==> config.mk <==
export PLATFORM = ihp-sg13g2
export DESIGN_NAME = base2_log
export DESIGN_NICKNAME = d
export VERILOG_FILES = /design/src/rtl/base2_log.sv
export SDC_FILE = /design/constraint.sdc
export NUM_CORES = 1
export LEC_CHECK = 0
export ABC_AREA = 1
export ABC_CLOCK_PERIOD_IN_PS = 1010
export BUFFER_PORTS_ARGS = -buffer_cell sg13g2_buf_2
export CAP_MARGIN = 30
export CORE_MARGIN = 22
export CORE_UTILIZATION = 40
export CTS_CLUSTER_DIAMETER = 150
export DETAILED_ROUTE_END_ITERATION = 10
export MAX_ROUTING_LAYER = Metal4
export PLACE_DENSITY = 0.67
export SYNTH_ARGS = -nofsm -noshare
export SYNTH_HDL_FRONTEND = slang
export SYNTH_SLANG_ARGS = --single-unit
==> constraint.sdc <==
create_clock -name clk -period 1.01 [get_ports clk]
set_clock_uncertainty 0.2 [all_clocks]
set_input_delay 0.1515 -clock clk [delete_from_list [all_inputs] [get_ports clk]]
set_output_delay 0.1515 -clock clk [all_outputs]
set_load 0.02 [all_outputs]
==> src/rtl/base2_log.sv <==
// Two-stage pipelined floor-log2 for 32-bit unsigned operands.
// Stage 1 finds per-byte MSB positions; stage 2 picks the highest nonzero byte.
module base2_log #(
    parameter int WIDTH = 32,
    parameter int LOG_W = 5
) (
    input  logic             clk,
    input  logic             rst,
    input  logic             valid_i,
    input  logic [WIDTH-1:0] number_i,
    output logic             valid_o,
    output logic [LOG_W-1:0] log_o,
    output logic             zero_o
);

    localparam int NBYTES = WIDTH / 8;

    // Stage 1 state: one nonzero flag and one in-byte MSB index per byte
    logic [NBYTES-1:0]       nz_d, nz_q;
    logic [NBYTES-1:0][2:0]  pos_d, pos_q;
    logic                    valid1_d, valid1_q;

    // Stage 2 state: the registered outputs
    logic                    valid2_d, valid2_q;
    logic [LOG_W-1:0]        log_d, log_q;
    logic                    zero_d, zero_q;

    function automatic logic [2:0] msb_pos8(input logic [7:0] b);
        logic [2:0] r;
        r = '0;
        for (int k = 0; k < 8; k++) begin
            if (b[k]) begin
                r = 3'(k);
            end
        end
        return r;
    endfunction

    always_comb begin
        nz_d     = '0;
        pos_d    = '0;
        valid1_d = valid_i;
        for (int b = 0; b < NBYTES; b++) begin
            nz_d[b]  = |number_i[8*b +: 8];
            pos_d[b] = msb_pos8(number_i[8*b +: 8]);
        end
    end

    // Ascending scan so the highest nonzero byte wins; no byte set means a zero operand
    always_comb begin
        log_d    = '0;
        zero_d   = 1'b1;
        valid2_d = valid1_q;
        for (int b = 0; b < NBYTES; b++) begin
            if (nz_q[b]) begin
                log_d  = LOG_W'({2'(b), pos_q[b]});
                zero_d = 1'b0;
            end
        end
    end

    always_ff @(posedge clk or posedge rst) begin
        if (rst) begin
            nz_q     <= '0;
            pos_q    <= '0;
            valid1_q <= 1'b0;
            valid2_q <= 1'b0;
            log_q    <= '0;
            zero_q   <= 1'b0;
        end else begin
            nz_q     <= nz_d;
            pos_q    <= pos_d;
            valid1_q <= valid1_d;
            valid2_q <= valid2_d;
            log_q    <= log_d;
            zero_q   <= zero_d;
        end
    end

    assign valid_o = valid2_q;
    assign log_o   = log_q;
    assign zero_o  = zero_q;

endmodule

# Word-level counts from Yosys, hierarchy flattened
# Index checks and enable logic that the tools add are counted.
[totals]
regBits = 24
input_bits = 35
[op_classes]
n_reduce_logical = 4
muxes = 36
[ops]
columns = ["op", "count"]
rows = [
  ["$mux 3", 25],
  ["$reduce_or 8->1", 4],
  ["$mux 5", 3],
  ["$mux 1", 8],
]

# Longest topological paths before layout
# Gate-level depths: netlist of the first run.
[depth]
ltp_word = 7
mapped_depth = 7
ltp_nobuf = 7

# Least setup slack after synthesis of the first run
# OpenSTA, ideal clock, no wires.
[synth_timing]
kind = "reg-to-reg"
from = "register nz_q[3]"
to = "register log_q[0] (netlist: log_o[0])"
stages_incl_launch_ff = 6
setup_time_ps = 117
arrival_ps = 514
path_slack_ps = 179
n_path_buf = 0
path_cell_list = "dfrbpq_1 nor2_2 nand3_1 nor2b_1 nor2b_1 nand2b_2"
[synth_via]
elab_chain_cells = 1
[synth_lines]
columns = ["element", "line_no", "source"]
rows = [
  ["start, declared", "19", "logic [NBYTES-1:0] nz_d, nz_q;"],
  ["start signal, assigned", "71", "nz_q <= nz_d;"],
  ["$mux 5", "55", "if (nz_q[b]) begin"],
  ["named net log_d[0]", "25", "logic [LOG_W-1:0] log_d, log_q;"],
  ["end signal, assigned", "75", "log_q <= log_d;"],
  ["end, declared", "25", ""],
]
# The timed path passes the listed nets, and every way through them passes these cells.

# Final worst setup path of the first run
[layout_timing]
from = "input port number_i[31]"
to = "register nz_q[3]"
[layout_via]
elab_chain_cells = 1
[layout_lines]
columns = ["element", "line_no", "source"]
rows = [
  ["start, declared", "10", "input logic [WIDTH-1:0] number_i,"],
  ["$reduce_or 8->1", "44", "nz_d[b] = |number_i[8*b +: 8];"],
  ["named net nz_d[3]", "19", ""],
]
# The timed path passes the listed nets, and every way through them passes these cells.

==> results.toml, run 1 <==
[outcome]
status = "finished with violations"
violations = "negative hold slack"

[logic_synthesis]
synth_warnings = 1
synth_seq_area_share = 0.601
synthCells = 124
synth_nets = 159
yosys.area.top_type = "dfrbpq_1"
syn_area_um2 = 1960
yosys-top-cells-area = "dfrbpq_1 60%, nand2_1 11%, inv_1 7.0%"
ys_ff_latch = 24
ys_types = 15
synth_top_area_frac = 0.601
avgSynthCellArea_um2 = 15.8

[power]
switching_share = 0.148
ir_drop_mv = 5.70
powerDensity_nw_per_um2 = 608
seqPwrFrac = 0.681
comb_power_share = 0.119
clkPwrFrac = 0.199
p_leak_nw = 134
internal_power_mw = 1.54
p_switching_mw = 0.268

[critical_path]
cp_num_buf_inv = 2
path_cells = "dlygate4sd3_1, buf_2, nor2_1, nand2_1, nand2b_1"
critPathMaxStageDelay_ns = 0.37
critPathTopFamily = "buffers and inverters"
arrival_ns = 0.85
path_max_fanout = 2
startpoint_type = "input pin"
critical-path-slowest-cell = "dlygate4sd3_1"
worstPathRequired_ns = 0.88
crit_type = "input pin to flip-flop"
critPathCaptureType = "flip-flop"

[floorplanning]
io_pins = 42
die_y_um = 114
core-area_um2 = 4740
initial_core_util = 0.413
die_area_um2 = 13000
n_tap_cell = 0
rows = 18
dieWidth_um = 114

[layout]
nets = 240
stdcell_count = 203
n_antenna_cell = 0
syn2layout_area_growth_pct = 52.3
drive_gt1_frac = 0.305
layout_commonest_cell = "buf_2"
fillers = 238
mostFrequentLayoutCells = "40 x buf_2, 33 x dlygate4sd3_1, 26 x nand2_1"

[drt]
vias = 1030
route.metal4.wl_um = 59
wl_metal3_um = 1590
drt-total-wl_um = 4360
wl_metal2_um = 2710
post_drt_wl_per_cell_um = 21.5
vias_per_cell = 5.07
postRouteAntennaNets = 0
drt-initial-drc-count = 51
drc = 0
firstDrtPassIters = 4

[clocking]
tritoncts = "built"
clk_latency_ns = 0.18
cts_root_buffer = "buf_4"
post-cts-setup-buffers = 0
cts.htree.levels = 2
clkTransAtPathRegs_ns = 0.04
cts_sinks = 24
cts_made_buffers = 5
cts_buffer_depth = 2

[global_route]
grt.overflow.total = 0
grt_max_degree = 9
grt.total_usage = 0.0711
use_metal3 = 0.0670
grtUsagemetal2 = 0.148
grt_pass1_wl_um = 7030
antenna_found_initial = 0
grtUsagemetal4 = 0
grt_pass1_vias = 1059
top_usage_layer = "Metal2"

[placement]
placedCellCount = 168
port_buffers = 41
finalWeightedCongestion = 0.719
hpwlAfterDp_um = 3000

[worst_hold_path]
worstHoldPathType = "input pin to flip-flop"

[timing]
drv_fanout = 0
fmax_mhz = 1020
setup_violations = 0
final.setup.tns_ns = 0
finalCritPeriodShare = 0.969
slew_headroom = 0.944
finalHoldViolations = 1
drv_slew = 0
period_needed_ns = 0.979
tightest_slew_ns = 0.141
whs_ns = -0.00716

[job]
drv_cap = 0
-- repair_timing --
action	in CTS	in global routing
hold endpoints to repair	18	0
setup endpoints to repair	0	6
resized for setup	0	10
hold buffers	33	0
-- layer usage --
layer	vias up	share of wire
Metal1	557	-
Metal5	-	0
Metal4	0	0.014
Metal2	459	0.62
Metal3	14	0.37
-- registers in the layout (all words and copies together) (netlist names) --
name / count
valid_o: 1
zero_o: 1
nz_q: 4
valid1_q: 1
pos_q: 12
log_o: 5
-- power groups by stage --
stage          clock network [mW]  logic [mW]  registers, mW
5_1_grt                     0.409       0.235           1.23
3_5_place_dp                    0       0.132           1.25
2_1_floorplan                   0      0.0539           1.25
4_1_cts                     0.370       0.209           1.23
6_report                    0.361       0.216           1.23
3_3_place_gp                    0       0.126           1.25
-- cells in the mapped netlist (all sizes together) --
master,number
nor4,4
inv,26
a21oi,5
nor3,1
nand2b,8
nor2b,6
nor2,8
o21ai,6
nand3,5
dfrbpq,24
nand2,31
-- through the flow --
| step | utilization | instance area [um2] | power, mW | worst slack [ns] |
|---|---|---|---|---|
| 2_1_floorplan | - | 1960 | 1.30 | 0.0415 |
| 3_3_place_gp | 0.497 | 2360 | 1.37 | 0.150 |
| 3_5_place_dp | 0.497 | 2360 | 1.38 | 0.0967 |
| 4_1_cts | 0.626 | 2970 | 1.81 | 0.0166 |
| 5_1_grt | 0.630 | 2980 | 1.88 | -0.0113 |
| 6_report | 0.630 | 2980 | 1.81 | 0.0310 |
-- path summary, 6_finish.rpt --
kind | startpoint | end | slack, ns | cells past startpoint
min in group asynchronous | rst | pos_q[7] | 0.06 | 2
setup / recovery | number_i[31] | nz_q[3] | 0.03 | 5
max in group asynchronous | rst | nz_q[1] | 0.35 | 3
setup reg to reg | nz_q[2] | log_o[1] | 0.06 | 5
hold / removal | number_i[18] | nz_q[2] | -0.007 | 3
hold reg to reg | nz_q[0] | zero_o | 0.08 | 1
-- cells by family (layout without fill, tap and decap cells) --
logic type / Yosys count / after routing / synth area share
AND/OR/NAND/NOR: 63 / 63 / 0.273
buffers and inverters: 26 / 105 / 0.0751
flip-flops: 24 / 24 / 0.601
AO/OA/AOI/OAI: 11 / 11 / 0.0510
-- worst min-delay path, cell delays in order --
cell	delay, ns
buf_2	0.07
nor4_2	0.04
nand2b_1	0.05
-- cell type report --
class | count | area, um2 | share of cell area
flip-flops and latches | 24 | 1180 | 0.394
repair buffers | 74 | 909 | 0.305
inverters | 26 | 149 | 0.0499
clock buffers | 5 | 72.6 | 0.0243
multi-input cells | 74 | 675 | 0.226
(Power assumes the default switching activity.)
==> run 2, diff against run 1 <==
--- a/config.mk
+++ b/config.mk
@@ -9,12 +9,15 @@
 export ABC_CLOCK_PERIOD_IN_PS = 1010
 export BUFFER_PORTS_ARGS = -buffer_cell sg13g2_buf_2
 export CAP_MARGIN = 30
+export CELL_PAD_IN_SITES_DETAIL_PLACEMENT = 0
+export CELL_PAD_IN_SITES_GLOBAL_PLACEMENT = 1
 export CORE_MARGIN = 22
-export CORE_UTILIZATION = 40
+export CORE_UTILIZATION = 38
 export CTS_CLUSTER_DIAMETER = 150
 export DETAILED_ROUTE_END_ITERATION = 10
+export GPL_TIMING_DRIVEN = 0
 export MAX_ROUTING_LAYER = Metal4
-export PLACE_DENSITY = 0.67
+export PLACE_DENSITY_LB_ADDON = 0.1
 export SYNTH_ARGS = -nofsm -noshare
 export SYNTH_HDL_FRONTEND = slang
 export SYNTH_SLANG_ARGS = --single-unit
==> run 2 against run 1 <==
Effect of this change: the run ends with negative setup slack unresolved; hold slack gained 0.041 ns; sequential power is essentially flat; cell count grew 0.99%; utilization shrank 1.7 points; routed wire length shrank 8.3%; die area grew 3.2%.
==> results.toml, run 2 (synthesized netlist as in run 1, its figures left out) <==
[floorplanning]
io_pins = 42
dieWidth_um = 116
n_tap_cell = 0
die_area_um2 = 13400
die_y_um = 116
rows = 18
initial_core_util = 0.402
core-area_um2 = 4870

[timing]
slew_headroom = 0.915
finalCritPeriodShare = 1.00
drv_fanout = 0
final.setup.tns_ns = -0.0000756
fmax_mhz = 990
setup_violations = 1
tightest_slew_ns = 0.214
period_needed_ns = 1.01
setup_slack_ns = -0.0000756
finalHoldViolations = 0
drv_slew = 0

[drt]
firstDrtPassIters = 4
drt-total-wl_um = 4000
post_drt_wl_per_cell_um = 19.5
drt-initial-drc-count = 52
drc = 0
postRouteAntennaNets = 0
vias_per_cell = 4.81
vias = 986

[layout]
nets = 242
drive_gt1_frac = 0.263
mostFrequentLayoutCells = "38 x buf_2, 34 x dlygate4sd3_1, 28 x nand2_1"
largest_register_ff_count = 12
n_antenna_cell = 0
regMostFlops = "pos_q"
stdcell_count = 205
fin_util = 0.613
syn2layout_area_growth_pct = 52.3
layout_commonest_cell = "buf_2"

[power]
power_mw = 1.81
powerDensity_nw_per_um2 = 607
ir_drop_mv = 5.74
p_leak_nw = 142

[global_route]
grt.total_usage = 0.0616
grt.overflow.total = 0
grt_max_degree = 9
grt_pass1_vias = 1041
antenna_found_initial = 0
grt_pass1_wl_um = 6390

[outcome]
violations = "negative setup slack"
status = "finished with violations"

[critical_path]
critPathCaptureType = "flip-flop"
reg2reg_to = "log_o[2]"
path_max_fanout = 3
worstPathRequired_ns = 0.88
critical-path-slowest-cell = "dlygate4sd3_1"
critPathMaxStageDelay_ns = 0.37
path_cells = "dlygate4sd3_1, buf_2, nor4_1, nand2b_1"
r2r_start = "nz_q[3]"
rrSetupSlack_ns = 0.07
crit_type = "input pin to flip-flop"
arrival_ns = 0.88
r2r_cells = 5
startpoint_type = "input pin"

[clocking]
cts_sinks = 24
cts_root_buffer = "buf_4"
tritoncts = "built"
clkTransAtPathRegs_ns = 0.04
clk_latency_ns = 0.19
post-cts-setup-buffers = 0
cts.htree.levels = 2
cts_made_buffers = 5
cts_buffer_depth = 2

[placement]
port_buffers = 41
hpwlAfterDp_um = 2830
placedCellCount = 169
finalWeightedCongestion = 0.660
pre_cts_ws_ns = -0.0144

[job]
drv_cap = 0

[worst_hold_path]
min_path_cells = 4
worstHoldEndpoint = "pos_q[2]"
worstHoldPathType = "input pin to flip-flop"
holdCritStartpoint = "number_i[4]"
[run 2: cell count changes in the layout (fill, tap and decap cells not counted), sizes merged]
| cell | delta |
|---|---|
| dlygate4sd3 | +1 |
| buf | +1 |
[run 2: area by class of cell]
cell class              count  area, um2
fillers                   259       1890
clock buffers               5       72.6
repair buffers             76        929
flip-flops and latches     24       1180
multi-input cells          74        657
inverters                  26        147
[run 2: layer usage]
layer   share of wire  vias up  wire length, um  GRT usage
Metal2           0.60      406             2390      0.125
Metal5              0        -                0          -
Metal3           0.37       20             1490     0.0601
Metal1              -      560                -          -
Metal4          0.028        0              113          0
[run 2: where the power goes]
part / internal (mW) / switching, mW
sequential: 1.23 / 0.00499
clock: 0.182 / 0.183
combinational: 0.133 / 0.0785
total: 1.54 / 0.267
[run 2: critical path, delay by kind of cell]
kind	cells	cell delay [ns]
buf+inv	2	0.46
simple gates	2	0.27
[run 2: worst max path at each step]
| stage | depth (start not counted) | to | start |
|---|---|---|---|
| 2_1_floorplan | 1 | log_o[0] | rst |
| 3_3_place_gp | 2 | valid_o | rst |
| 3_5_place_dp | 4 | log_o[2] | rst |
| 4_1_cts | 4 | nz_q[0] | number_i[2] |
| 5_1_grt | 5 | nz_q[1] | number_i[15] |
| 6_report | 4 | nz_q[0] | number_i[3] |
[run 2: what timing repair did]
action | 4_1_cts | 5_1_grt
resized for setup | 0 | 4
hold buffers | 34 | 0
setup endpoints to repair | 0 | 5
endpoints found under the hold margin | 18 | 0
[run 2: through the flow]
step	hold WS (ns)	area, um2
global placement	-0.0145	2330
global route	0.0276	2980
CTS	0.0153	2990
detailed placement	-0.0134	2360
floorplan	-0.0164	1960
finish	0.0339	2980
==> run 3, diff against run 2 <==
==> config.mk (replaced) <==
export PLATFORM = ihp-sg13g2
export DESIGN_NAME = base2_log
export DESIGN_NICKNAME = d
export VERILOG_FILES = /design/src/rtl/base2_log.sv
export SDC_FILE = /design/constraint.sdc
export NUM_CORES = 1
export LEC_CHECK = 0
export ABC_AREA = 1
export ABC_CLOCK_PERIOD_IN_PS = 1200
export BUFFER_PORTS_ARGS = -buffer_cell sg13g2_buf_2
export CAP_MARGIN = 30
export CORE_MARGIN = 22
export CORE_UTILIZATION = 40
export CTS_CLUSTER_DIAMETER = 150
export DETAILED_ROUTE_END_ITERATION = 10
export GPL_TIMING_DRIVEN = 0
export MAX_ROUTING_LAYER = Metal4
export PLACE_DENSITY = 0.67
export SYNTH_ARGS = -nofsm -noshare
export SYNTH_HDL_FRONTEND = slang
export SYNTH_SLANG_ARGS = --single-unit
==> constraint.sdc (replaced) <==
create_clock -name clk -period 1.2 [get_ports clk]
set_clock_uncertainty 0.2 [all_clocks]
set_input_delay 0.18 -clock clk [delete_from_list [all_inputs] [get_ports clk]]
set_output_delay 0.18 -clock clk [all_outputs]
set_load 0.02 [all_outputs]
==> run 3 against run 2 <==
Effect of this change: critical endpoint is now pos_q[9]; flip-flop and latch count unchanged; routed wire length up 14%; the flow now finishes without violations; clock power down 16%; global-route usage up 1.2 points; cell count up 1.5%; sequential power down 15%.
==> results.toml, run 3 (synthesized netlist as in run 1, its figures left out) <==
[critical_path]
rrSetupSlack_ns = 0.26
r2r_cells = 5
startpoint_type = "input pin"
cp_num_buf_inv = 4
critPathTopFamily = "buffers and inverters"
crit_type = "input pin to flip-flop"
r2r_start = "nz_q[3]"
critPathMaxStageDelay_ns = 0.37
reg2reg_to = "log_o[1]"
path_max_fanout = 2
crit_top_cell = "dlygate4sd3_1"
critPathLaunch = "number_i[31]"
path_depth = 5
crit_end = "pos_q[9]"
critPathCaptureType = "flip-flop"
arrival_ns = 1.06
critical-path-slowest-cell = "dlygate4sd3_1"
worstPathRequired_ns = 1.08
path_cells = "dlygate4sd3_1, buf_2, inv_1, nand2_1, dlygate4sd3_1"

[global_route]
grt.overflow.total = 0
grt_pass1_wl_um = 7220
antenna_found_initial = 0
grt.total_usage = 0.0737
grt_max_degree = 9
grt_pass1_vias = 1095

[clocking]
cts_buffer_depth = 2
cts_made_buffers = 5
clkTransAtPathRegs_ns = 0.04
cts_sinks = 24
clk_latency_ns = 0.19
tritoncts = "built"
cts_root_buffer = "buf_4"
post-cts-setup-buffers = 0
cts.htree.levels = 2

[placement]
finalWeightedCongestion = 0.722
pre_cts_ws_ns = 0.150
hpwlAfterDp_um = 3140
port_buffers = 41
place_area_um2 = 2360

[floorplanning]
n_tap_cell = 0
initial_core_util = 0.413
die_y_um = 114
rows = 18
die_area_um2 = 13000
core-area_um2 = 4740
dieWidth_um = 114
io_pins = 42

[timing]
final.setup.tns_ns = 0
setup_slack_ns = 0.0123
rsz0062_at_grt = "no"
tightest_slew_ns = 0.217
period_needed_ns = 1.19
fmax_mhz = 842
drv_fanout = 0
finalCritPeriodShare = 0.990
setup_violations = 0
drv_slew = 0
finalHoldViolations = 0
slew_headroom = 0.914
whs_ns = 0.0120

[layout]
stdcell_area_um2 = 2990
multiInputGateArea_um2 = 635
regMostFlops = "pos_q"
fin_util = 0.632
syn2layout_area_growth_pct = 52.9
ff_latch_area_um2 = 1180
largest_register_ff_count = 12
n_antenna_cell = 0
nets = 245
layout_commonest_cell = "buf_2"
drive_gt1_frac = 0.250
fillers = 231
mostFrequentLayoutCells = "40 x buf_2, 35 x dlygate4sd3_1, 30 x nand2_1"

[drt]
postRouteAntennaNets = 0
vias = 1042
firstDrtPassIters = 5
wl_metal2_um = 2790
drt-total-wl_um = 4560
drt-initial-drc-count = 36
vias_per_cell = 5.01
route.metal4.wl_um = 34
wl_metal3_um = 1740
drc = 0
post_drt_wl_per_cell_um = 21.9

[power]
ir_drop_mv = 6.38
p_leak_nw = 135
powerDensity_nw_per_um2 = 511

[job]
drv_cap = 0

[outcome]
status = "complete, no violations"

[worst_hold_path]
worstHoldPathType = "input pin to flip-flop"
==> run 3: area by class of cell <==
cell class                 count  area share
multi-input combinational     74       0.212
timing repair buffer          79       0.322
sequential                    24       0.393
clock buffer                   5      0.0242
inverter                      26      0.0491
==> run 3: report_power, final <==
| group | switching [mW] | internal [mW] | total (mW) |
|---|---|---|---|
| Sequential | 0.00449 | 1.03 | 1.04 |
| Clock | 0.152 | 0.153 | 0.305 |
| Combinational | 0.0706 | 0.116 | 0.187 |
| Total | 0.227 | 1.30 | 1.53 |
==> run 3: how the worst min path moves through the flow <==
stage	start	to	slack [ns]	depth (start not counted)
3_3_place_gp	valid1_q	valid_o	-0.01	0
5_1_grt	number_i[28]	pos_q[11]	0.009	3
3_5_place_dp	valid1_q	valid_o	-0.01	0
2_1_floorplan	valid1_q	valid_o	-0.02	0
4_1_cts	number_i[28]	pos_q[11]	0.0002	3
6_report	number_i[28]	pos_q[11]	0.01	3
==> run 3: metrics by stage <==
step,std cells,total power [mW]
after floorplan,124,1.10
after global placement,165,1.15
after detailed placement,169,1.16
after CTS,209,1.53
after global routing,208,1.58
final,208,1.53
==> run 3: tightest hold or removal path, cell delays in order <==
cell	delay [ns]
buf_2	0.06
nor2_1	0.05
nand2_1	0.05
==> run 3: routing by layer <==
metal | part of all wire | GRT usage
Metal2 | 0.61 | 0.151
Metal3 | 0.38 | 0.0710
Metal4 | 0.0075 | 0
Metal5 | 0 | -
==> run 3: what timing repair did <==
action                                  CTS  global route
resized for setup                         0             0
endpoints found under the setup margin    0             1
hold buffers                             35             0
hold endpoints to repair                 18             0
